### config.mk
export PLATFORM = ihp-sg13g2
export DESIGN_NAME = alu_seq_mul_flat
export DESIGN_NICKNAME = d
export VERILOG_FILES = /design/src/rtl/alu_pkg.sv /design/src/rtl/alu_seq_mul_if.sv /design/src/rtl/alu_seq_mul_seq_multiplier.sv /design/src/rtl/alu_seq_mul.sv /design/src/flat_wrapper.sv
export SDC_FILE = /design/constraint.sdc
export NUM_CORES = 1
export LEC_CHECK = 0
export BUFFER_PORTS_ARGS = -buffer_cell sg13g2_buf_2
export CAP_MARGIN = 0
export CORE_UTILIZATION = 28
export DETAILED_ROUTE_END_ITERATION = 10
export PLACE_DENSITY = 0.44
export SLEW_MARGIN = 25
export SYNTH_ARGS = -nofsm -noshare
export SYNTH_HDL_FRONTEND = slang
export SYNTH_SLANG_ARGS = --single-unit
export TNS_END_PERCENT = 50
### constraint.sdc
create_clock -name clk -period 4 [get_ports clk]
set_clock_uncertainty 0.15 [all_clocks]
set_input_delay 0.6 -clock clk [delete_from_list [all_inputs] [get_ports clk]]
set_output_delay 0.6 -clock clk [all_outputs]
set_load 0.03 [all_outputs]
### src/rtl/alu_pkg.sv
// Shared ALU definitions: operation codes used by the decoder and the execute
// stage, plus the state encoding of the iterative multiplier.
package alu_pkg;

  localparam logic [2:0] ALU_ADD = 3'b010;
  localparam logic [2:0] ALU_SUB = 3'b100;
  localparam logic [2:0] ALU_SLT = 3'b110;
  localparam logic [2:0] ALU_MUL = 3'b101;
  localparam logic [2:0] ALU_AND = 3'b000;
  localparam logic [2:0] ALU_OR  = 3'b001;

  typedef enum logic [1:0] {
    IDLE = 2'b00,
    BUSY = 2'b01,
    DONE = 2'b10
  } mul_state_t;

endpackage

### src/rtl/alu_seq_mul_if.sv
// Execute-stage ALU bundle: instruction/operands in, result and pipeline
// control (Stall, MulDone) out.
interface alu_seq_mul_if #(
  parameter int WIDTH = 32
);

  logic             Valid;
  logic [2:0]       ALUControl;
  logic [WIDTH-1:0] SrcA;
  logic [WIDTH-1:0] SrcB;
  logic [WIDTH-1:0] ALUResult;
  logic             Zero;
  logic             Stall;
  logic             MulDone;

  modport master (
    output Valid, ALUControl, SrcA, SrcB,
    input  ALUResult, Zero, Stall, MulDone
  );

  modport slave (
    input  Valid, ALUControl, SrcA, SrcB,
    output ALUResult, Zero, Stall, MulDone
  );

endinterface

### src/rtl/alu_seq_mul_seq_multiplier.sv
// Radix-2 shift-add multiplier producing the low WIDTH bits of the product.
// Define ALU_EARLY_TERM_EN to finish as soon as the remaining multiplier is zero.
module seq_multiplier
  import alu_pkg::*;
#(
  parameter int WIDTH = 32,
  parameter int CNT_W = 5
) (
  input  logic             clk,
  input  logic             rst,
  input  logic             start,
  input  logic [WIDTH-1:0] multiplicand_in,
  input  logic [WIDTH-1:0] multiplier_in,
  output logic             busy,
  output logic             done,
  output logic [WIDTH-1:0] product
);

  mul_state_t       state;
  mul_state_t       state_nxt;
  logic [WIDTH-1:0] mcand;
  logic [WIDTH-1:0] mplier;
  logic [WIDTH-1:0] prod;
  logic [CNT_W-1:0] count;
  logic [WIDTH-1:0] mplier_shift;
  logic             last_iter;

  assign mplier_shift = {1'b0, mplier[WIDTH-1:1]};

`ifdef ALU_EARLY_TERM_EN
  // Leave after this cycle if every remaining multiplier bit is already zero.
  assign last_iter = (count == CNT_W'(WIDTH - 1)) || (mplier_shift == {WIDTH{1'b0}});
`else
  assign last_iter = (count == CNT_W'(WIDTH - 1));
`endif

  // State register.
  always_ff @(posedge clk or posedge rst) begin
    if (rst) begin
      state <= IDLE;
    end else begin
      state <= state_nxt;
    end
  end

  // Next-state logic; DONE always falls back to IDLE so no launch is taken there.
  always_comb begin
    state_nxt = state;
    case (state)
      IDLE: begin
        if (start) begin
          state_nxt = BUSY;
        end else begin
          state_nxt = IDLE;
        end
      end
      BUSY: begin
        if (last_iter) begin
          state_nxt = DONE;
        end else begin
          state_nxt = BUSY;
        end
      end
      DONE:    state_nxt = IDLE;
      default: state_nxt = IDLE;
    endcase
  end

  // Datapath: load operands on launch, one shift-add step per BUSY cycle.
  always_ff @(posedge clk or posedge rst) begin
    if (rst) begin
      mcand  <= {WIDTH{1'b0}};
      mplier <= {WIDTH{1'b0}};
      prod   <= {WIDTH{1'b0}};
      count  <= {CNT_W{1'b0}};
    end else begin
      case (state)
        IDLE: begin
          if (start) begin
            mcand  <= multiplicand_in;
            mplier <= multiplier_in;
            prod   <= {WIDTH{1'b0}};
            count  <= {CNT_W{1'b0}};
          end
        end
        BUSY: begin
          if (mplier[0]) begin
            prod <= prod + mcand;
          end
          mcand  <= {mcand[WIDTH-2:0], 1'b0};
          mplier <= mplier_shift;
          count  <= count + {{(CNT_W-1){1'b0}}, 1'b1};
        end
        default: begin
          mcand  <= mcand;
          mplier <= mplier;
          prod   <= prod;
          count  <= count;
        end
      endcase
    end
  end

  assign busy    = (state == BUSY);
  assign done    = (state == DONE);
  assign product = prod;

endmodule

### src/rtl/alu_seq_mul.sv
// Execute-stage ALU: single-cycle add/sub/slt/and/or, multi-cycle mul with Stall.
// Optional macro ALU_EARLY_TERM_EN enables early exit of the multiplier.
module alu_seq_mul
  import alu_pkg::*;
#(
  parameter int WIDTH = 32,
  parameter int CNT_W = 5
) (
  input  logic         clk,
  input  logic         rst,
  alu_seq_mul_if.slave bus
);

  logic             start;
  logic             busy;
  logic             done;
  logic [WIDTH-1:0] product;
  logic [WIDTH-1:0] comb_result;
  logic [WIDTH-1:0] result;

  // Launch only from IDLE; operand and Valid changes while busy/done are ignored.
  assign start = bus.Valid && (bus.ALUControl == ALU_MUL) && !busy && !done;

  seq_multiplier #(
    .WIDTH (WIDTH),
    .CNT_W (CNT_W)
  ) u_mul (
    .clk             (clk),
    .rst             (rst),
    .start           (start),
    .multiplicand_in (bus.SrcA),
    .multiplier_in   (bus.SrcB),
    .busy            (busy),
    .done            (done),
    .product         (product)
  );

  // Single-cycle operations; unlisted codes behave as add.
  always_comb begin
    comb_result = {WIDTH{1'b0}};
    case (bus.ALUControl)
      ALU_ADD: comb_result = bus.SrcA + bus.SrcB;
      ALU_SUB: comb_result = bus.SrcA - bus.SrcB;
      ALU_SLT: begin
        if ($signed(bus.SrcA) < $signed(bus.SrcB)) begin
          comb_result = {{(WIDTH-1){1'b0}}, 1'b1};
        end else begin
          comb_result = {WIDTH{1'b0}};
        end
      end
      ALU_AND: comb_result = bus.SrcA & bus.SrcB;
      ALU_OR:  comb_result = bus.SrcA | bus.SrcB;
      ALU_MUL: comb_result = {WIDTH{1'b0}};
      default: comb_result = bus.SrcA + bus.SrcB;
    endcase
  end

  // Output selection: product in DONE, zero while a multiply is in flight.
  always_comb begin
    result = {WIDTH{1'b0}};
    if (done) begin
      result = product;
    end else if (busy || start) begin
      result = {WIDTH{1'b0}};
    end else begin
      result = comb_result;
    end
  end

  assign bus.ALUResult = result;
  assign bus.Zero      = (result == {WIDTH{1'b0}});
  assign bus.Stall     = start || busy;
  assign bus.MulDone   = done;

endmodule

### src/flat_wrapper.sv
// flat-port wrapper written by rule: the top's interface ports become plain ports
module alu_seq_mul_flat import alu_pkg::*;
#(
  parameter int WIDTH = 32,
  parameter int CNT_W = 5
)
  (clk, rst, bus_Valid, bus_ALUControl, bus_SrcA, bus_SrcB, bus_ALUResult, bus_Zero, bus_Stall, bus_MulDone);
  alu_seq_mul_if #(.WIDTH(WIDTH)) bus_i ();
  input  logic clk;
  input  logic rst;
  input wire logic [$bits(bus_i.Valid)-1:0] bus_Valid;
  input wire logic [$bits(bus_i.ALUControl)-1:0] bus_ALUControl;
  input wire logic [$bits(bus_i.SrcA)-1:0] bus_SrcA;
  input wire logic [$bits(bus_i.SrcB)-1:0] bus_SrcB;
  output wire logic [$bits(bus_i.ALUResult)-1:0] bus_ALUResult;
  output wire logic [$bits(bus_i.Zero)-1:0] bus_Zero;
  output wire logic [$bits(bus_i.Stall)-1:0] bus_Stall;
  output wire logic [$bits(bus_i.MulDone)-1:0] bus_MulDone;
  assign bus_i.Valid = bus_Valid;
  assign bus_i.ALUControl = bus_ALUControl;
  assign bus_i.SrcA = bus_SrcA;
  assign bus_i.SrcB = bus_SrcB;
  assign bus_ALUResult = bus_i.ALUResult;
  assign bus_Zero = bus_i.Zero;
  assign bus_Stall = bus_i.Stall;
  assign bus_MulDone = bus_i.MulDone;
  alu_seq_mul #(.WIDTH(WIDTH), .CNT_W(CNT_W)) u_core (.clk(clk), .rst(rst), .bus(bus_i));
endmodule
Yosys cells after proc, flatten, opt, wreduce, memory -nomap -nowiden
Cells that the tools add are included.
- flip-flop bits (word level): 103
- bits of input ports: 70
- output and inout port bits: 35
- reduce and logical (&&, ||, !) cells: 12
- equal/unequal tests: 9
- order comparisons: 1
- add/sub/neg operators: 4
- bitwise gates (word level): 2
- muxes and demuxes: 16
- operators by type and width (cell ; count):
    2-to-1 mux 32 bit ; 6
    case mux 32 bit (2 select lines) ; 3
    case mux 32 bit (5 select lines) ; 1
    adder 32 bit ; 2
    bitwise AND 32 bit ; 1
    zero test 32 bit ; 1
    < comparator 32 bit ; 1
    bitwise OR 32 bit ; 1
    subtractor 32 bit ; 1
    case mux 5 bit (2 select lines) ; 1
    equality test 3 bit, second input constant ; 3
    adder 5 x 1 -> 5 bit, second input constant ; 1
    equality test 5 bit, second input constant ; 1
    2-to-1 mux 5 bit ; 1
    case mux 2 bit (2 select lines) ; 1
    equality test 3 x 1 -> 1 bit, second input constant ; 1
    logical AND 1 bit ; 3
    zero test 3 bit ; 1
    AND reduction 3 bit ; 1
    equality test 2 x 1 -> 1 bit, second input constant ; 1
    equality test 2 bit, second input constant ; 1
    zero test 1 bit ; 2
    zero test 2 bit ; 1
    2-to-1 mux 1 bit ; 2
    6 further kinds ; 6

Logic depth before layout (Yosys ltp)
Gate-level depths: netlist (run 1).
- word-level depth: 8
- gate-level depth with buffers: 23
- gate-level depth less buffers: 16

Hierarchy
Synthesis (run 1) repeated with hierarchy kept, for this count alone.
- cell total of the unflattened synthesis: 1895
- area total of the unflattened synthesis: 22246.7 µm²
- modules (own cells, without submodules) (module ; sequential area each (µm²) ; cells an instance ; area an instance (µm²) ; times used):
    seq_multiplier ; 5045.8 ; 830 ; 11695.2 ; 1
    alu_seq_mul ; 0.0 ; 1065 ; 10551.5 ; 1

Least setup slack after synthesis (run 1)
Ideal clock, no wire load.
- path type: input port to output port
- start point: input bus_SrcB[0]
- end point: output bus_Zero
- path slack: -0.049 ns
- cell stages on the path: 19
- arrival: 3.299 ns
- cell sequence: buf_4 a21o_1 a221oi_1 nor3_1 o21ai_1 buf_1 o21ai_1 buf_1 a21o_1 a21oi_1 mux2_1 o21ai_1 nand4_1 or2_1 or4_1 nor4_1 nand4_1 nor4_1 and4_1
- RTL lines (item ; RTL line ; text):
    start, declared ; flat_wrapper.sv:14 ; input wire logic [$bits(bus_i.SrcB)-1:0] bus_SrcB;
    adder 32 bit / subtractor 32 bit (equally long branches) ; alu_seq_mul.sv:42, alu_seq_mul.sv:54, alu_seq_mul.sv:43 ;
    case mux 32 bit (5 select lines) (*) ; alu_seq_mul.sv:41 ; case (bus.ALUControl)
    2-to-1 mux 32 bit (*) ; alu_seq_mul.sv:63 ; end else if (busy || start) begin
    2-to-1 mux 32 bit (*) ; alu_seq_mul.sv:61 ; if (done) begin
    net bus_ALUResult[9] ; flat_wrapper.sv:15 ; output wire logic [$bits(bus_i.ALUResult)-1:0] bus_ALUResult;
    zero test 32 bit (*) ; alu_seq_mul.sv:71 ; assign bus.Zero = (result == {WIDTH{1'b0}});
    end, declared ; flat_wrapper.sv:16 ; output wire logic [$bits(bus_i.Zero)-1:0] bus_Zero;
The timed path passes the listed nets; every way through them passes the cells marked *.

Final worst setup path (run 1)
- start point: input bus_SrcB[0]
- end point: output bus_Zero
- cells in the longest elaborated chain, start to end: 6
- ends and longest elaborated chain (item ; RTL line ; text):
    < comparator 32 bit ; alu_seq_mul.sv:45 ; if ($signed(bus.SrcA) < $signed(bus.SrcB)) begin
    2-to-1 mux 1 bit ; alu_seq_mul.sv:45 ;
    case mux 32 bit (5 select lines) (*) ; alu_seq_mul.sv:41 ;
    2-to-1 mux 32 bit (*) ; alu_seq_mul.sv:63 ;
    2-to-1 mux 32 bit (*) ; alu_seq_mul.sv:61 ;
    zero test 32 bit (*) ; alu_seq_mul.sv:71 ;
Mark *: on every way between the ends. The rest lies on a longest branch, timed or not.

==> results.md, run 1 <==
Floorplanning:
- The starting utilization of the core area is 28.4%.
- Tap insertion was completed with 0 tapcells.
- The floorplan step set the die width to 311 µm.
- The area of the die is 0.0966 mm².
- The die is 311 µm tall.
- In this run the standard cell core region covers 0.0749 mm².
- After floorplanning, the core was divided into 72 placement rows.
- The number of top-level pins is 105.

CTS:
- After clock tree synthesis, the clock-pin slew on the worst setup and hold paths is 0.03 ns.
- The worst-skew pair later-pin latency is 0.31 ns.
- Hold repair after CTS inserted 0 buffers.
- Clock tree synthesis found a total of 103 sinks.
- The number of clock buffers added by TritonCTS is 17.
- The cell at the root of the clock tree is sg13g2_buf_8.
- The number of buffers on the longest clock path is 2.
- The H-tree generated during clock tree synthesis spans 4 levels.
- The TritonCTS clock tree is built.

Global routing:
- The first global-routing pass estimated 94.2 mm of wire.
- The number of antenna violations at the first check in global routing is 0.
- The maximum number of pins on one net before global-route repair is 17.
- The global-route total usage across every layer is 8.44%.
- The via count of the first global-routing pass is 13.3k.
- The global-route congestion overflow total is 0.

Setup path:
- Grouping stages by cell kind, the critical path spends the most delay in simple AND/OR/NAND/NOR gates.
- The stage delay of the slowest cell on the critical path is 0.27 ns.
- The critical path in this run is classified as primary input to output pin.
- The most used cell along the critical path is sg13g2_or4_1.
- The slowest stage of the critical path belongs to the cell sg13g2_nand4_1.
- Data arrives at the worst endpoint at 3.43 ns.
- Data on the critical path is required at its endpoint by 3.25 ns.
- Walking the worst path, the cells encountered are buf_16, a21o_1, a221oi_1, nor3_1, o21ai_1, o21ai_1, buf_2, a21oi_2, or2_1, a221oi_1, mux2_1, or4_1, or4_1, or4_1, nor4_2, nand4_1, nor4_2, and4_2, buf_8.
- The largest fanout on the critical path is 5.
- The number of buffers and inverters on the critical path is 3.
- The startpoint type of the worst setup path is a primary input.
- The worst setup path is captured at an output pin.

STA:
- Setup violations remaining at the end of the flow were counted as 1.
- The slew at the pin closest to its max-slew limit is 0.447 ns.
- Dividing the final minimum period by the clock period gives 104%.
- The total count of max-transition violations in the final report is 0.
- In this run the tightest slew margin relative to its limit is 82.2%.
- The clock period minus final worst setup slack is 4.18 ns.
- The max-fanout violation count came to 1.
- The worst setup margin is -0.179 ns.
- Setup repair after global routing could not meet its margin everywhere.
- Based on the critical path, the design can be clocked at up to 239 MHz.
- Hold is met by 0.131 ns.
- The final hold violation count is 0.

Finish:
- At the end of the flow, the number of nets in the layout was 2146.
- The count of cells in the finished layout, fillers not included, comes to 2083.
- The fill cell instance count of the final layout is 5278.
- Compared with the post-synthesis result, the final layout area differs by 11.6%.
- The share of post-route cells with drive strength above 1 is 9.17%.
- The repair_antennas step left the layout with diodes totalling 0.
- The post-route standard cell area excluding fillers is 0.0237 mm².

Route:
- The number of search-and-repair iterations in the first detailed-routing pass is 5.
- The average via count per standard cell is 6.34.
- The post-route antenna net violation count is 0.
- Detailed routing inserted a total of 13.2k vias.
- After detailed routing, the number of remaining DRC violations is 0.
- In this run, the number of DRC markers left after iteration 0 of detailed routing was 925.
- The total wire length is 63.1 mm.
- Dividing the detail-routed wire length by the instance count gives 30.3 µm.

Placed design:
- In this run the cell area measured after placement is 0.0225 mm².
- The count of input and output buffers is 104.
- The detailed placer's ending HPWL is 52.3 mm.
- Routability-driven placement finished with a final weighted congestion of 0.489.
- The number of placed instances, taps included, is 2036.

Logic synthesis:
- After synthesis, flip-flops and latches occupy 23.7% of the total area.
- The synthesized instance count is 1880.
- The netlist area before placement is 0.0213 mm².
- The post-synthesis net count is 1950.
- The distinct cell type count of the synthesized netlist is 37.
- The post-synthesis average cell area is 11.3 µm².
- The flop and latch count out of synthesis is 103.
- The count of synthesis-stage warnings from yosys is 1.

Flow run:
- The number of maximum-capacitance violations is 0.

Pwr:
- IR analysis of the VDD net gives a maximum drop of 3.21 mV.
- The cell leakage power is 3250 nW.
- After layout, the design draws a total of 4.83 mW.
- The total power density per cell area is 203 mW/mm².

Run status:
- The checks that failed: fanout limit, setup timing.
- The run finished, with violations left.

Worst hold path:
- The path class of the tightest hold or removal check is flop to flop.
[placed cells by master (no fill, tap or decap), types with 34 or more instances in the layout]
cell,instances
sg13g2_xor2_1,34
sg13g2_o21ai_1,287
sg13g2_a21o_1,53
sg13g2_and2_1,34
sg13g2_a21oi_1,171
sg13g2_nor3_1,46
sg13g2_nor2b_1,81
sg13g2_nand2b_1,40
sg13g2_nand3_1,38
sg13g2_a22oi_1,37
sg13g2_dfrbpq_1,103
sg13g2_inv_1,90
sg13g2_buf_1,288
sg13g2_xnor2_1,47
sg13g2_buf_2,126
sg13g2_nor2_1,140
sg13g2_nand2_1,242
sg13g2_a221oi_1,40
[per-stage QoR]
stage               setup slack (ns)  TNS, ns  utilization [%]
floorplan                    0.00828        0                -
global placement              -0.396   -0.396             30.0
detailed placement            -0.480   -0.480             30.0
CTS                           -0.267   -0.267             31.3
global route                  -0.452   -0.518             31.7
finish                        -0.179   -0.179             31.7
[Yosys cell counts]
cell               n  area (µm²)
sg13g2_a21o_1     53         673
sg13g2_a21o_2      1        14.5
sg13g2_a21oi_1   176        1600
sg13g2_a21oi_2     4        58.1
sg13g2_a221oi_1   40         581
sg13g2_a22oi_1    37         401
sg13g2_and2_1     34         308
sg13g2_and3_1     15         191
sg13g2_and3_2      1        12.7
sg13g2_and4_1      6        87.1
sg13g2_buf_1     209        1520
sg13g2_buf_2      23         209
sg13g2_buf_4      13         189
sg13g2_buf_8       2        47.2
sg13g2_dfrbpq_1  103        5050
sg13g2_inv_1      82         446
sg13g2_inv_2       2        14.5
sg13g2_mux2_1     14         254
sg13g2_nand2_1   244        1770
sg13g2_nand2_2     1        10.9
sg13g2_nand2b_1   42         381
sg13g2_nand3_1    38         345
sg13g2_nand3b_1    9         114
sg13g2_nand4_1    10         109
sg13g2_nor2_1    144        1050
sg13g2_nor2_2      2        21.8
sg13g2_nor2b_1    81         735
sg13g2_nor3_1     48         435
sg13g2_nor3_2      1        16.3
sg13g2_nor4_1     18         196
sg13g2_nor4_2      3        65.3
sg13g2_o21ai_1   287        2600
sg13g2_or2_1      30         272
sg13g2_or3_1      19         241
sg13g2_or4_1       7         102
sg13g2_xnor2_1    47         682
sg13g2_xor2_1     34         494
[routing by layer]
metal / vias up / wire (µm) / track usage (%)
Metal2: 6110 / 30600 / 19.2
Metal3: 289 / 30200 / 14.7
Metal4: 8 / 2250 / 0.263
Metal5: - / 78 / 0
Metal1: 6795 / - / -
[logic make-up (layout without fill, tap and decap cells)]
kind of cell              Yosys count  in the layout  synth area share, %
buffers and inverters             331            534                 11.4
xor gates and xnor gates           81             81                 5.52
and+or+nand+nor                   753            753                 30.3
AOI/OAI and AO/OA                 598            598                 27.9
DFF                               103            103                 23.7
muxes                              14             14                 1.19
[what timing repair did]
action                                  4_1_cts  5_1_grt
setup buffers                                 4       19
hold endpoints to repair                      0        0
pin swaps                                    15       47
endpoints found under the setup margin        2        8
gates resized for setup                       9       34
[path summary, 6_finish.rpt]
path | startpoint | to | slack (ns) | depth (start not counted)
setup reg to reg | u_core.u_mul.product[1] | u_core.u_mul.product[31] | 0.35 | 16
setup / recovery | bus_SrcB[0] | bus_Zero | -0.18 | 19
max in group asynchronous | rst | u_core.u_mul.product[31] | 2.36 | 5
hold reg to reg | u_core.u_mul.mplier[5] | u_core.u_mul.mplier[4] | 0.13 | 2
hold / removal | u_core.u_mul.mplier[5] | u_core.u_mul.mplier[4] | 0.13 | 2
min in group asynchronous | rst | u_core.u_mul.mcand[3] | 0.63 | 2
[power by group]
group	internal (mW)	switching (mW)	total, mW
registers	1.89	0.291	2.18
logic	0.691	0.985	1.68
clock network	0.607	0.362	0.971
[cell type report]
type / instances / area, µm² / area share, %
flip-flops and latches: 103 / 5050 / 21.2
repair buffers: 424 / 3480 / 14.7
multi-input cells: 1446 / 14000 / 58.8
clock inverters: 9 / 49.0 / 0.206
clock buffers: 17 / 749 / 3.16
inverters: 84 / 463 / 1.95
[worst reg2reg max path, stage by stage (launching register included)]
cell	delay (ns)
sg13g2_dfrbpq_1	0.26
sg13g2_a22oi_1	0.12
sg13g2_o21ai_1	0.15
sg13g2_o21ai_1	0.22
sg13g2_a21o_2	0.19
sg13g2_nand2b_1	0.16
sg13g2_a221oi_1	0.36
sg13g2_a21o_1	0.22
sg13g2_a21oi_1	0.07
sg13g2_a221oi_1	0.31
sg13g2_a221oi_1	0.17
sg13g2_or3_1	0.19
sg13g2_a221oi_1	0.29
sg13g2_o21ai_1	0.25
sg13g2_o21ai_1	0.14
sg13g2_a22oi_1	0.09
sg13g2_or4_1	0.20
[flip-flops by register name, indices dropped and copies added, names as in the netlist]
name	flops
u_core.u_mul.count	5
u_core.u_mul.mcand	32
u_core.u_mul.mplier	32
u_core.u_mul.product	32
u_core.u_mul.state	2
No activity file was read; power rests on OpenSTA's default activity.
==> run 2, diff against run 1 <==
- BUFFER_PORTS_ARGS: -buffer_cell sg13g2_buf_2 -> -buffer_cell sg13g2_buf_4
- SYNTH_HIERARCHICAL: unset -> 1
==> run 2 against run 1 <==
  * The flow still finishes with violations (fanout limit, setup timing)
  * Cell area grew 6.8%
  * Combinational power rose by 18%
  * Cell count rose by 3.6%
  * Non-clock buffer count down 16
  * Flip-flop and latch count unchanged
  * First-iteration DRC count is 2.2% higher
  * Register-to-register slack improved by 1.0 ns
  * Die area is 4.0% higher
  * Clock power up 2%
  * Highest routed layer unchanged
  * Critical path depth is 1 higher
  * Area after synthesis rose by 4.5%
==> results.md, run 2 <==
Setup path:
- The path depth of the worst reg2reg path is 12.
- The endpoint kind of the worst setup timing path is an output pin.
- The launching point of the worst reg2reg path is u_core/u_mul/state[0].
- The endpoint of the lowest-slack register-to-register path is u_core/u_mul/product[19].
- In this run the register-to-register setup slack is 1.37 ns.
- Of all nets on the critical path, the largest fanout is 6.
- The worst setup path is launched from a primary input.
- The data arrival time of the critical path is 3.32 ns.
- At the worst endpoint, the required time is 3.25 ns.
- The critical path is of the primary input to output pin type.

Route:
- After detailed routing, the Metal3 layer carries 32.2 mm of wire.
- Once detail routing completed, the nets flagged for antenna violations numbered 0.
- The first detailed-routing pass ran for 5 iterations.
- The detailed-route DRC error count is 0.
- The total wire length is 70.4 mm.
- The average via count per standard cell is 6.63.
- The detailed router finished its first iteration with 945 violations.
- After detailed routing, the wire length on Metal2 is 34.8 mm.
- The Metal4 wire length is 3.36 mm.
- The routed wirelength normalized by instance count is 32.6 µm.
- The routed layout has 14.3k vias.

Worst hold path:
- In this run the most critical hold path is launched from u_core/u_mul/mplier[17].
- The worst min-delay path endpoint is u_core/u_mul/mplier[16].
- Counting instances, the worst hold path has a depth of 2.
- In this run the worst hold path is classified as flop to flop.

STA:
- Setup slack on the critical path of the routed design comes to -0.0739 ns.
- The slew at the pin closest to its max-slew limit is 0.606 ns.
- Setup repair after global routing could not meet its margin everywhere.
- Static timing analysis puts the maximum clock frequency at 245 MHz.
- After layout, the minimum clock period comes to 4.07 ns.
- The max-fanout violation count is 1.
- After routing, the total negative slack on setup checks comes to -0.0739 ns.
- The total count of max-transition violations in the final report is 0.
- After layout, the worst path uses 102% of the clock period.
- Setup violations remaining at the end of the flow were counted as 1.
- The final hold violation count is 0.
- The worst slew margin relative to its limit is 75.8%.

Finish:
- From synthesis to final layout, the design area changed by 14.0%.
- The share of post-route cells with drive strength above 1 is 9.87%.
- The number of antenna diodes in the final layout is 0.
- The library cell used most frequently in the layout, excluding fill and tap cells, is sg13g2_o21ai_1.
- The fill cell instance count of the final layout is 5479.
- The layout net count is 2220.
- In the layout the commonest cells are 279 x sg13g2_o21ai_1, 262 x sg13g2_buf_1, 227 x sg13g2_nand2_1, 166 x sg13g2_a21oi_1, 126 x sg13g2_nor2_1.
- The multi-input gate area in the final layout is 0.0150 mm².
- The count of non-filler cells in the finished layout is 2157.
- In the final layout, flip-flops and latches occupy 0.00505 mm².

Floorplanning:
- The area of the die is 0.100 mm².
- For this design the top-level I/O count stands at 105.
- The die outline width is 317 µm.
- The die height is 317 µm.
- The total area inside the core boundary comes to 0.0787 mm².
- The standard-cell row count is 74.
- The flow inserted 0 tap cells.
- For this configuration, the core starts out at a cell density of 28.3%.

Pwr:
- The total power density per cell area is 204 mW/mm².
- VDD sags by at most 3.86 mV.
- The design draws 5.17 mW.
- For this design the static power due to leakage is 3420 nW.

Logic synthesis:
- Sequential elements use 22.7% of the synthesized area.
- The count of synthesis-stage warnings from yosys is 5.
- Summing every instance area after synthesis gives 0.0222 mm².
- Among all flip-flop cells after synthesis, the most frequent one is sg13g2_dfrbpq_1.
- Sorting the synthesized cells by area gives the leading types as sg13g2_dfrbpq_1 23%, sg13g2_o21ai_1 11%, sg13g2_nand2_1 7.4%.
- The cell with the most instances after synthesis is sg13g2_o21ai_1.
- Synthesis produced 1895 cells.
- In this run, synthesis produced a sequential element count of 103.
- The area fraction of the dominant cell type after synthesis is 22.7%.
- The synthesized netlist contains 41 unique library cells.
- The commonest cells after synthesis are 279 x sg13g2_o21ai_1, 228 x sg13g2_nand2_1, 173 x sg13g2_a21oi_1.
- The post-synthesis net count is 1965.
- Summed over all instances, the cell type with the most area after synthesis is sg13g2_dfrbpq_1.
- The post-synthesis average cell area is 11.7 µm².

Placed design:
- Port buffering added 104 buffers.
- The placed instance count is 2094.
- The post-placement setup slack is -0.443 ns.
- The placer's final routability congestion estimate is 0.489.
- After legalization and detailed placement, the total HPWL measured 58.1 mm.

Flow run:
- The number of maximum-capacitance violations is 0.

Global routing:
- For this run, the total global-route usage over all layers was measured as 8.99%.
- The global-route congestion overflow total is 0.
- The via count of the first global-routing pass was 13.8k.
- Entering global routing, the biggest net connects 17 pins.
- The number of antenna violations at the first check in global routing is 0.
- The wire length of the first global-routing pass is 103 mm.

Run status:
- The checks that failed: fanout limit, setup timing.
- The flow ran to the end, but the final reports show violations.

CTS:
- The clock slew at the register clock pins of the worst setup and hold paths is 0.03 ns.
- Hold repair after CTS inserted 0 buffers.
- The number of buffers on the longest clock path is 2.
- The number of buffers created by CTS is 17.
- The tree is rooted in a sg13g2_buf_16.
- The later pin in the worst-skew pair is clocked with a latency of 0.23 ns.
- The TritonCTS clock tree is built.
- In this run the number of H-tree levels came out at 4.
- Counting every sink on the clock net gives 103.
run 2: changes by cell type after synthesis, moves of 7 or more:
| cell | change |
|---|---|
| sg13g2_a221oi_1 | +9 |
| sg13g2_mux2_1 | +11 |
| sg13g2_nand3_1 | +21 |
| sg13g2_nand2_1 | -16 |
| sg13g2_buf_8 | +17 |
| sg13g2_buf_1 | -100 |
| sg13g2_nand4_1 | +35 |
| sg13g2_nor2_1 | -15 |
| sg13g2_o21ai_1 | -8 |
| sg13g2_and2_1 | +7 |
| sg13g2_nor2b_1 | +26 |
| sg13g2_nand2b_1 | +14 |
| sg13g2_or2_1 | +9 |
run 2: what timing repair did:
action / CTS / global route
setup buffers: 18 / 20
pin swaps: 27 / 33
endpoints found under the setup margin: 1 / 2
gates resized for setup: 18 / 32
hold endpoints to repair: 0 / 0
run 2: area by class of cell:
type	count	area share [%]
clock buffer	17	3.04
clock inverter	9	0.193
multi-input combinational	1536	59.3
sequential	103	19.9
inverter	84	1.85
timing repair buffer	408	15.7
run 2: how the worst max path moves through the flow:
stage,start,to
final,bus_SrcB[2],bus_Zero
after global routing,bus_SrcA[2],bus_Zero
after CTS,bus_SrcB[7],bus_Zero
after detailed placement,bus_SrcB[7],bus_Zero
after global placement,bus_SrcB[7],bus_Zero
after floorplan,bus_SrcB[0],bus_Zero
run 2: logic make-up after synthesis:
group	share of synthesized area [%]
mux	2.13
simple gates	33.6
xor+xnor	4.70
flops	22.7
compound gates	26.5
buf+inv	10.4
run 2: power breakdown:
group	switching [mW]	total, mW	internal (mW)
Combinational	1.17	1.98	0.812
Sequential	0.304	2.20	1.89
Clock	0.367	0.991	0.621
Total	1.84	5.17	3.33
run 2: through the flow:
step | hold WS (ns) | cell area, µm² | util [%]
floorplan | 0.110 | 22200 | -
global placement | 0.118 | 23900 | 30.4
detailed placement | 0.117 | 23900 | 30.4
CTS | 0.128 | 25000 | 31.7
global route | 0.145 | 25400 | 32.2
finish | 0.128 | 25400 | 32.2
run 2: critical path, cell delays in order:
cell and delay (ns):
sg13g2_buf_16 0.06, sg13g2_buf_16 0.07, sg13g2_inv_4 0.02, sg13g2_a221oi_1 0.08, sg13g2_buf_2 0.12, sg13g2_buf_1 0.08
sg13g2_or4_1 0.26, sg13g2_a21o_2 0.20, sg13g2_buf_2 0.09, sg13g2_a221oi_1 0.19, sg13g2_or3_1 0.17, sg13g2_o21ai_1 0.06
sg13g2_a221oi_1 0.15, sg13g2_nor2_1 0.06, sg13g2_o21ai_1 0.19, sg13g2_nand4_1 0.31, sg13g2_buf_4 0.16, sg13g2_nor4_2 0.15
sg13g2_and4_1 0.21, sg13g2_buf_8 0.09
run 2: per-layer routing:
metal	GRT usage (%)	vias to the layer above	part of all wire [%]
Metal1	-	7165	-
Metal2	21.5	6642	49
Metal3	14.8	482	46
Metal4	0.291	6	4.8
Metal5	0	-	0.018
==> run 3, diff against run 2 <==
- CELL_PAD_IN_SITES_DETAIL_PLACEMENT: unset -> 1
- CELL_PAD_IN_SITES_GLOBAL_PLACEMENT: unset -> 1
- PLACE_DENSITY: 0.44 -> 0.54
==> run 3 against run 2 <==
  * The run ends with fanout limit unresolved
  * Setup slack better by 0.086 ns
  * Cell count up 2.3%
  * Flip-flop and latch count unchanged
  * Register-to-register slack got worse by 0.17 ns
  * Routed wire length is 11% higher
  * Clock-buffer cell count is the same
  * Sequential power about the same
  * Total power rose by 1.9%
  * Combinational power increased by 5%
  * Cell area grew 1.9%
==> results.md, run 3 (same netlist as run 2, synthesis figures left out) <==
Setup path:
- The path depth of the worst reg2reg path is 13.
- The kind of critical path is primary input to output pin.
- The most used cell along the critical path is sg13g2_buf_1.
- The critical path goes through buf_4, nand2b_1, buf_2, buf_1, a221oi_1, or4_1, nand3_1, a221oi_1, buf_2, buf_1, nor3_2, o21ai_1, mux2_1, o21ai_1, buf_1, nor3_1, nand4_1, buf_4, nor4_2, and4_2, buf_8.
- The largest fanout on the critical path is 7.
- The endpoint kind of the worst setup timing path is an output pin.
- Data on the critical path is required at its endpoint by 3.25 ns.
- STA puts the critical path data arrival time at 3.24 ns.
- The stage delay of the slowest cell on the critical path is 0.25 ns.
- The cell with the biggest individual delay on the critical path is sg13g2_and4_2.
- The startpoint type of the worst setup path is a primary input.

Floorplanning:
- The number of top-level pins is 105.
- The core area is 0.0787 mm².
- The die outline width is 317 µm.
- The starting utilization of the core area is 28.3%.
- In this run the vertical extent of the chip is 317 µm.
- The standard-cell row count is 74.
- The tap cell instance count is 0.
- The area of the die is 0.100 mm².

Global routing:
- The wire length of the first global-routing pass is 114 mm.
- The via count of the first global-routing pass is 14.9k.
- The number of antenna violations at the first check in global routing is 0.
- In the global route stage, overall resource usage came out at 9.99%.
- The maximum number of pins on one net before global-route repair is 17.
- The global-route congestion overflow total is 0.

STA:
- The maximum clock rate is 251 MHz.
- Measured against its own limit, the worst slew margin works out to 77.8%.
- The slew at the pin closest to its max-slew limit is 0.557 ns.
- The final critical-path share of the clock period is 99.7%.
- The max-fanout violation count came to 1.
- The number of failing setup endpoints in the final timing report is 0.
- The routed design could run at a clock period as short as 3.99 ns.
- The final hold violation count was 0.
- The worst hold-check slack is 0.127 ns.
- Setup repair after global routing could not meet its margin everywhere.
- The total count of max-transition violations in the final report is 0.

Pwr:
- The share of total power dissipated in the clock network is 18.9%.
- For this design the ratio of total power to cell area is 204 mW/mm².
- Of the total power, combinational logic draws 39.3%.
- The maximum vdd ir drop is 7.30 mV.
- The net switching power is 1.92 mW.
- For this design the static power due to leakage is 3210 nW.
- Total power for the finished layout comes to 5.27 mW.
- The share of total power dissipated in sequential elements is 41.9%.
- Cell internal power was estimated by the tool at 3.34 mW.
- Of the total power, the share spent switching nets is 36.5%.

CTS:
- Clock tree synthesis found a total of 103 sinks.
- The cell at the root of the clock tree is sg13g2_buf_16.
- The worst-skew pair later-pin latency is 0.23 ns.
- Clock-pin slew was measured on the worst setup and hold paths at 0.03 ns.
- The number of clock buffers added by TritonCTS is 17.
- TritonCTS built the clock tree.
- The H-tree was split into 4 levels.
- The clock passes through at most 2 buffers.

Finish:
- In the final design database the tool counted 2269 nets.
- Cells with a size suffix above 1 make up 10.9% of the layout.
- The most common cell after layout, fill and taps aside is sg13g2_buf_1.
- The repair_antennas step left the layout with diodes totalling 0.
- Relative to the synthesized area, the layout overhead comes to 16.2%.
- In the layout the commonest cells are 291 x sg13g2_buf_1, 279 x sg13g2_o21ai_1, 227 x sg13g2_nand2_1, 165 x sg13g2_a21oi_1, 126 x sg13g2_nor2_1.

Worst hold path:
- The number of cells on the worst hold path is 2.
- The worst hold path belongs to the class flop to flop.

Route:
- The total wire length is 78.2 mm.
- The routed layout has 14.7k vias.
- The number of DRC markers after the initial detailed-route iteration is 860.
- The routed wirelength normalized by instance count is 35.5 µm.
- The detailed-route DRC error count is 0.
- The average via count per standard cell is 6.67.
- The first detailed-routing pass took 4 iterations.
- The post-route antenna net violation count is 0.

Placed design:
- The placer's final routability congestion estimate is 0.526.
- Input and output buffers added on the ports amount to 104.
- The detailed placer's ending HPWL is 64.6 mm.

Flow run:
- The number of maximum-capacitance violations is 0.

Run status:
- The checks that failed: fanout limit.
- The flow ran to the end, but the final reports show violations.
-- run 3: area by class of cell --
cell class	instances	area, µm²
clock buffers	17	771
clock inverters	9	49.0
fillers	6078	52800
inverters	84	461
multi-input cells	1536	15100
flip-flops and latches	103	5050
repair buffers	457	4420
-- run 3: per-stage QoR --
stage / setup TNS [ns] / std cells / util [%] / setup slack [ns] / area (µm²)
global route: -0.232 / 2206 / 32.8 / -0.185 / 25800
CTS: 0 / 2181 / 32.3 / 0.00392 / 25400
finish: 0 / 2206 / 32.8 / 0.0117 / 25800
global placement: -0.222 / 2115 / 30.7 / -0.222 / 24200
floorplan: 0 / 1895 / - / 0.273 / 22200
detailed placement: -0.227 / 2115 / 30.7 / -0.227 / 24200
-- run 3: path summary, 6_finish.rpt --
check | from | endpoint | slack [ns]
max | bus_SrcB[12] | bus_Zero | 0.01
min | u_core/u_mul/mplier[18] | u_core/u_mul/mplier[17] | 0.13
max reg2reg | u_core/u_mul/product[8] | u_core/u_mul/product[31] | 1.20
min reg2reg | u_core/u_mul/mplier[18] | u_core/u_mul/mplier[17] | 0.13
max in group asynchronous | rst | u_core/u_mul/mcand[12] | 2.25
min in group asynchronous | rst | u_core/u_mul/mcand[19] | 0.90
-- run 3: layer usage --
metal	track usage, %	vias to the layer above	routed length (µm)
Metal4	0.338	9	2570
Metal1	-	7275	-
Metal3	16.7	352	36400
Metal5	0.0778	-	195
Metal2	23.5	7072	39000
-- run 3: worst max-delay path, delay by kind of cell --
kind	cells	cell delay, ns
AND/OR/NAND/NOR	8	1.14
buffers and inverters	8	0.78
AO/OA/AOI/OAI	4	0.57
multiplexers	1	0.15
-- run 3: power by group through the flow --
stage / clock, mW / combinational [mW] / sequential, mW
finish: 0.995 / 2.07 / 2.20
CTS: 1.01 / 2.03 / 2.21
detailed placement: 0 / 1.99 / 2.22
floorplan: 0 / 1.46 / 2.03
global placement: 0 / 1.94 / 2.21
global route: 1.05 / 2.28 / 2.25
-- run 3: what timing repair did --
item | 4_1_cts | 5_1_grt
hold buffers | 0 | 0
gates cloned | 0 | 0
pin swaps | 34 | 46
endpoints found under the hold margin | 0 | 0
resized for setup | 29 | 37
setup buffers | 42 | 31
endpoints found under the setup margin | 1 | 4
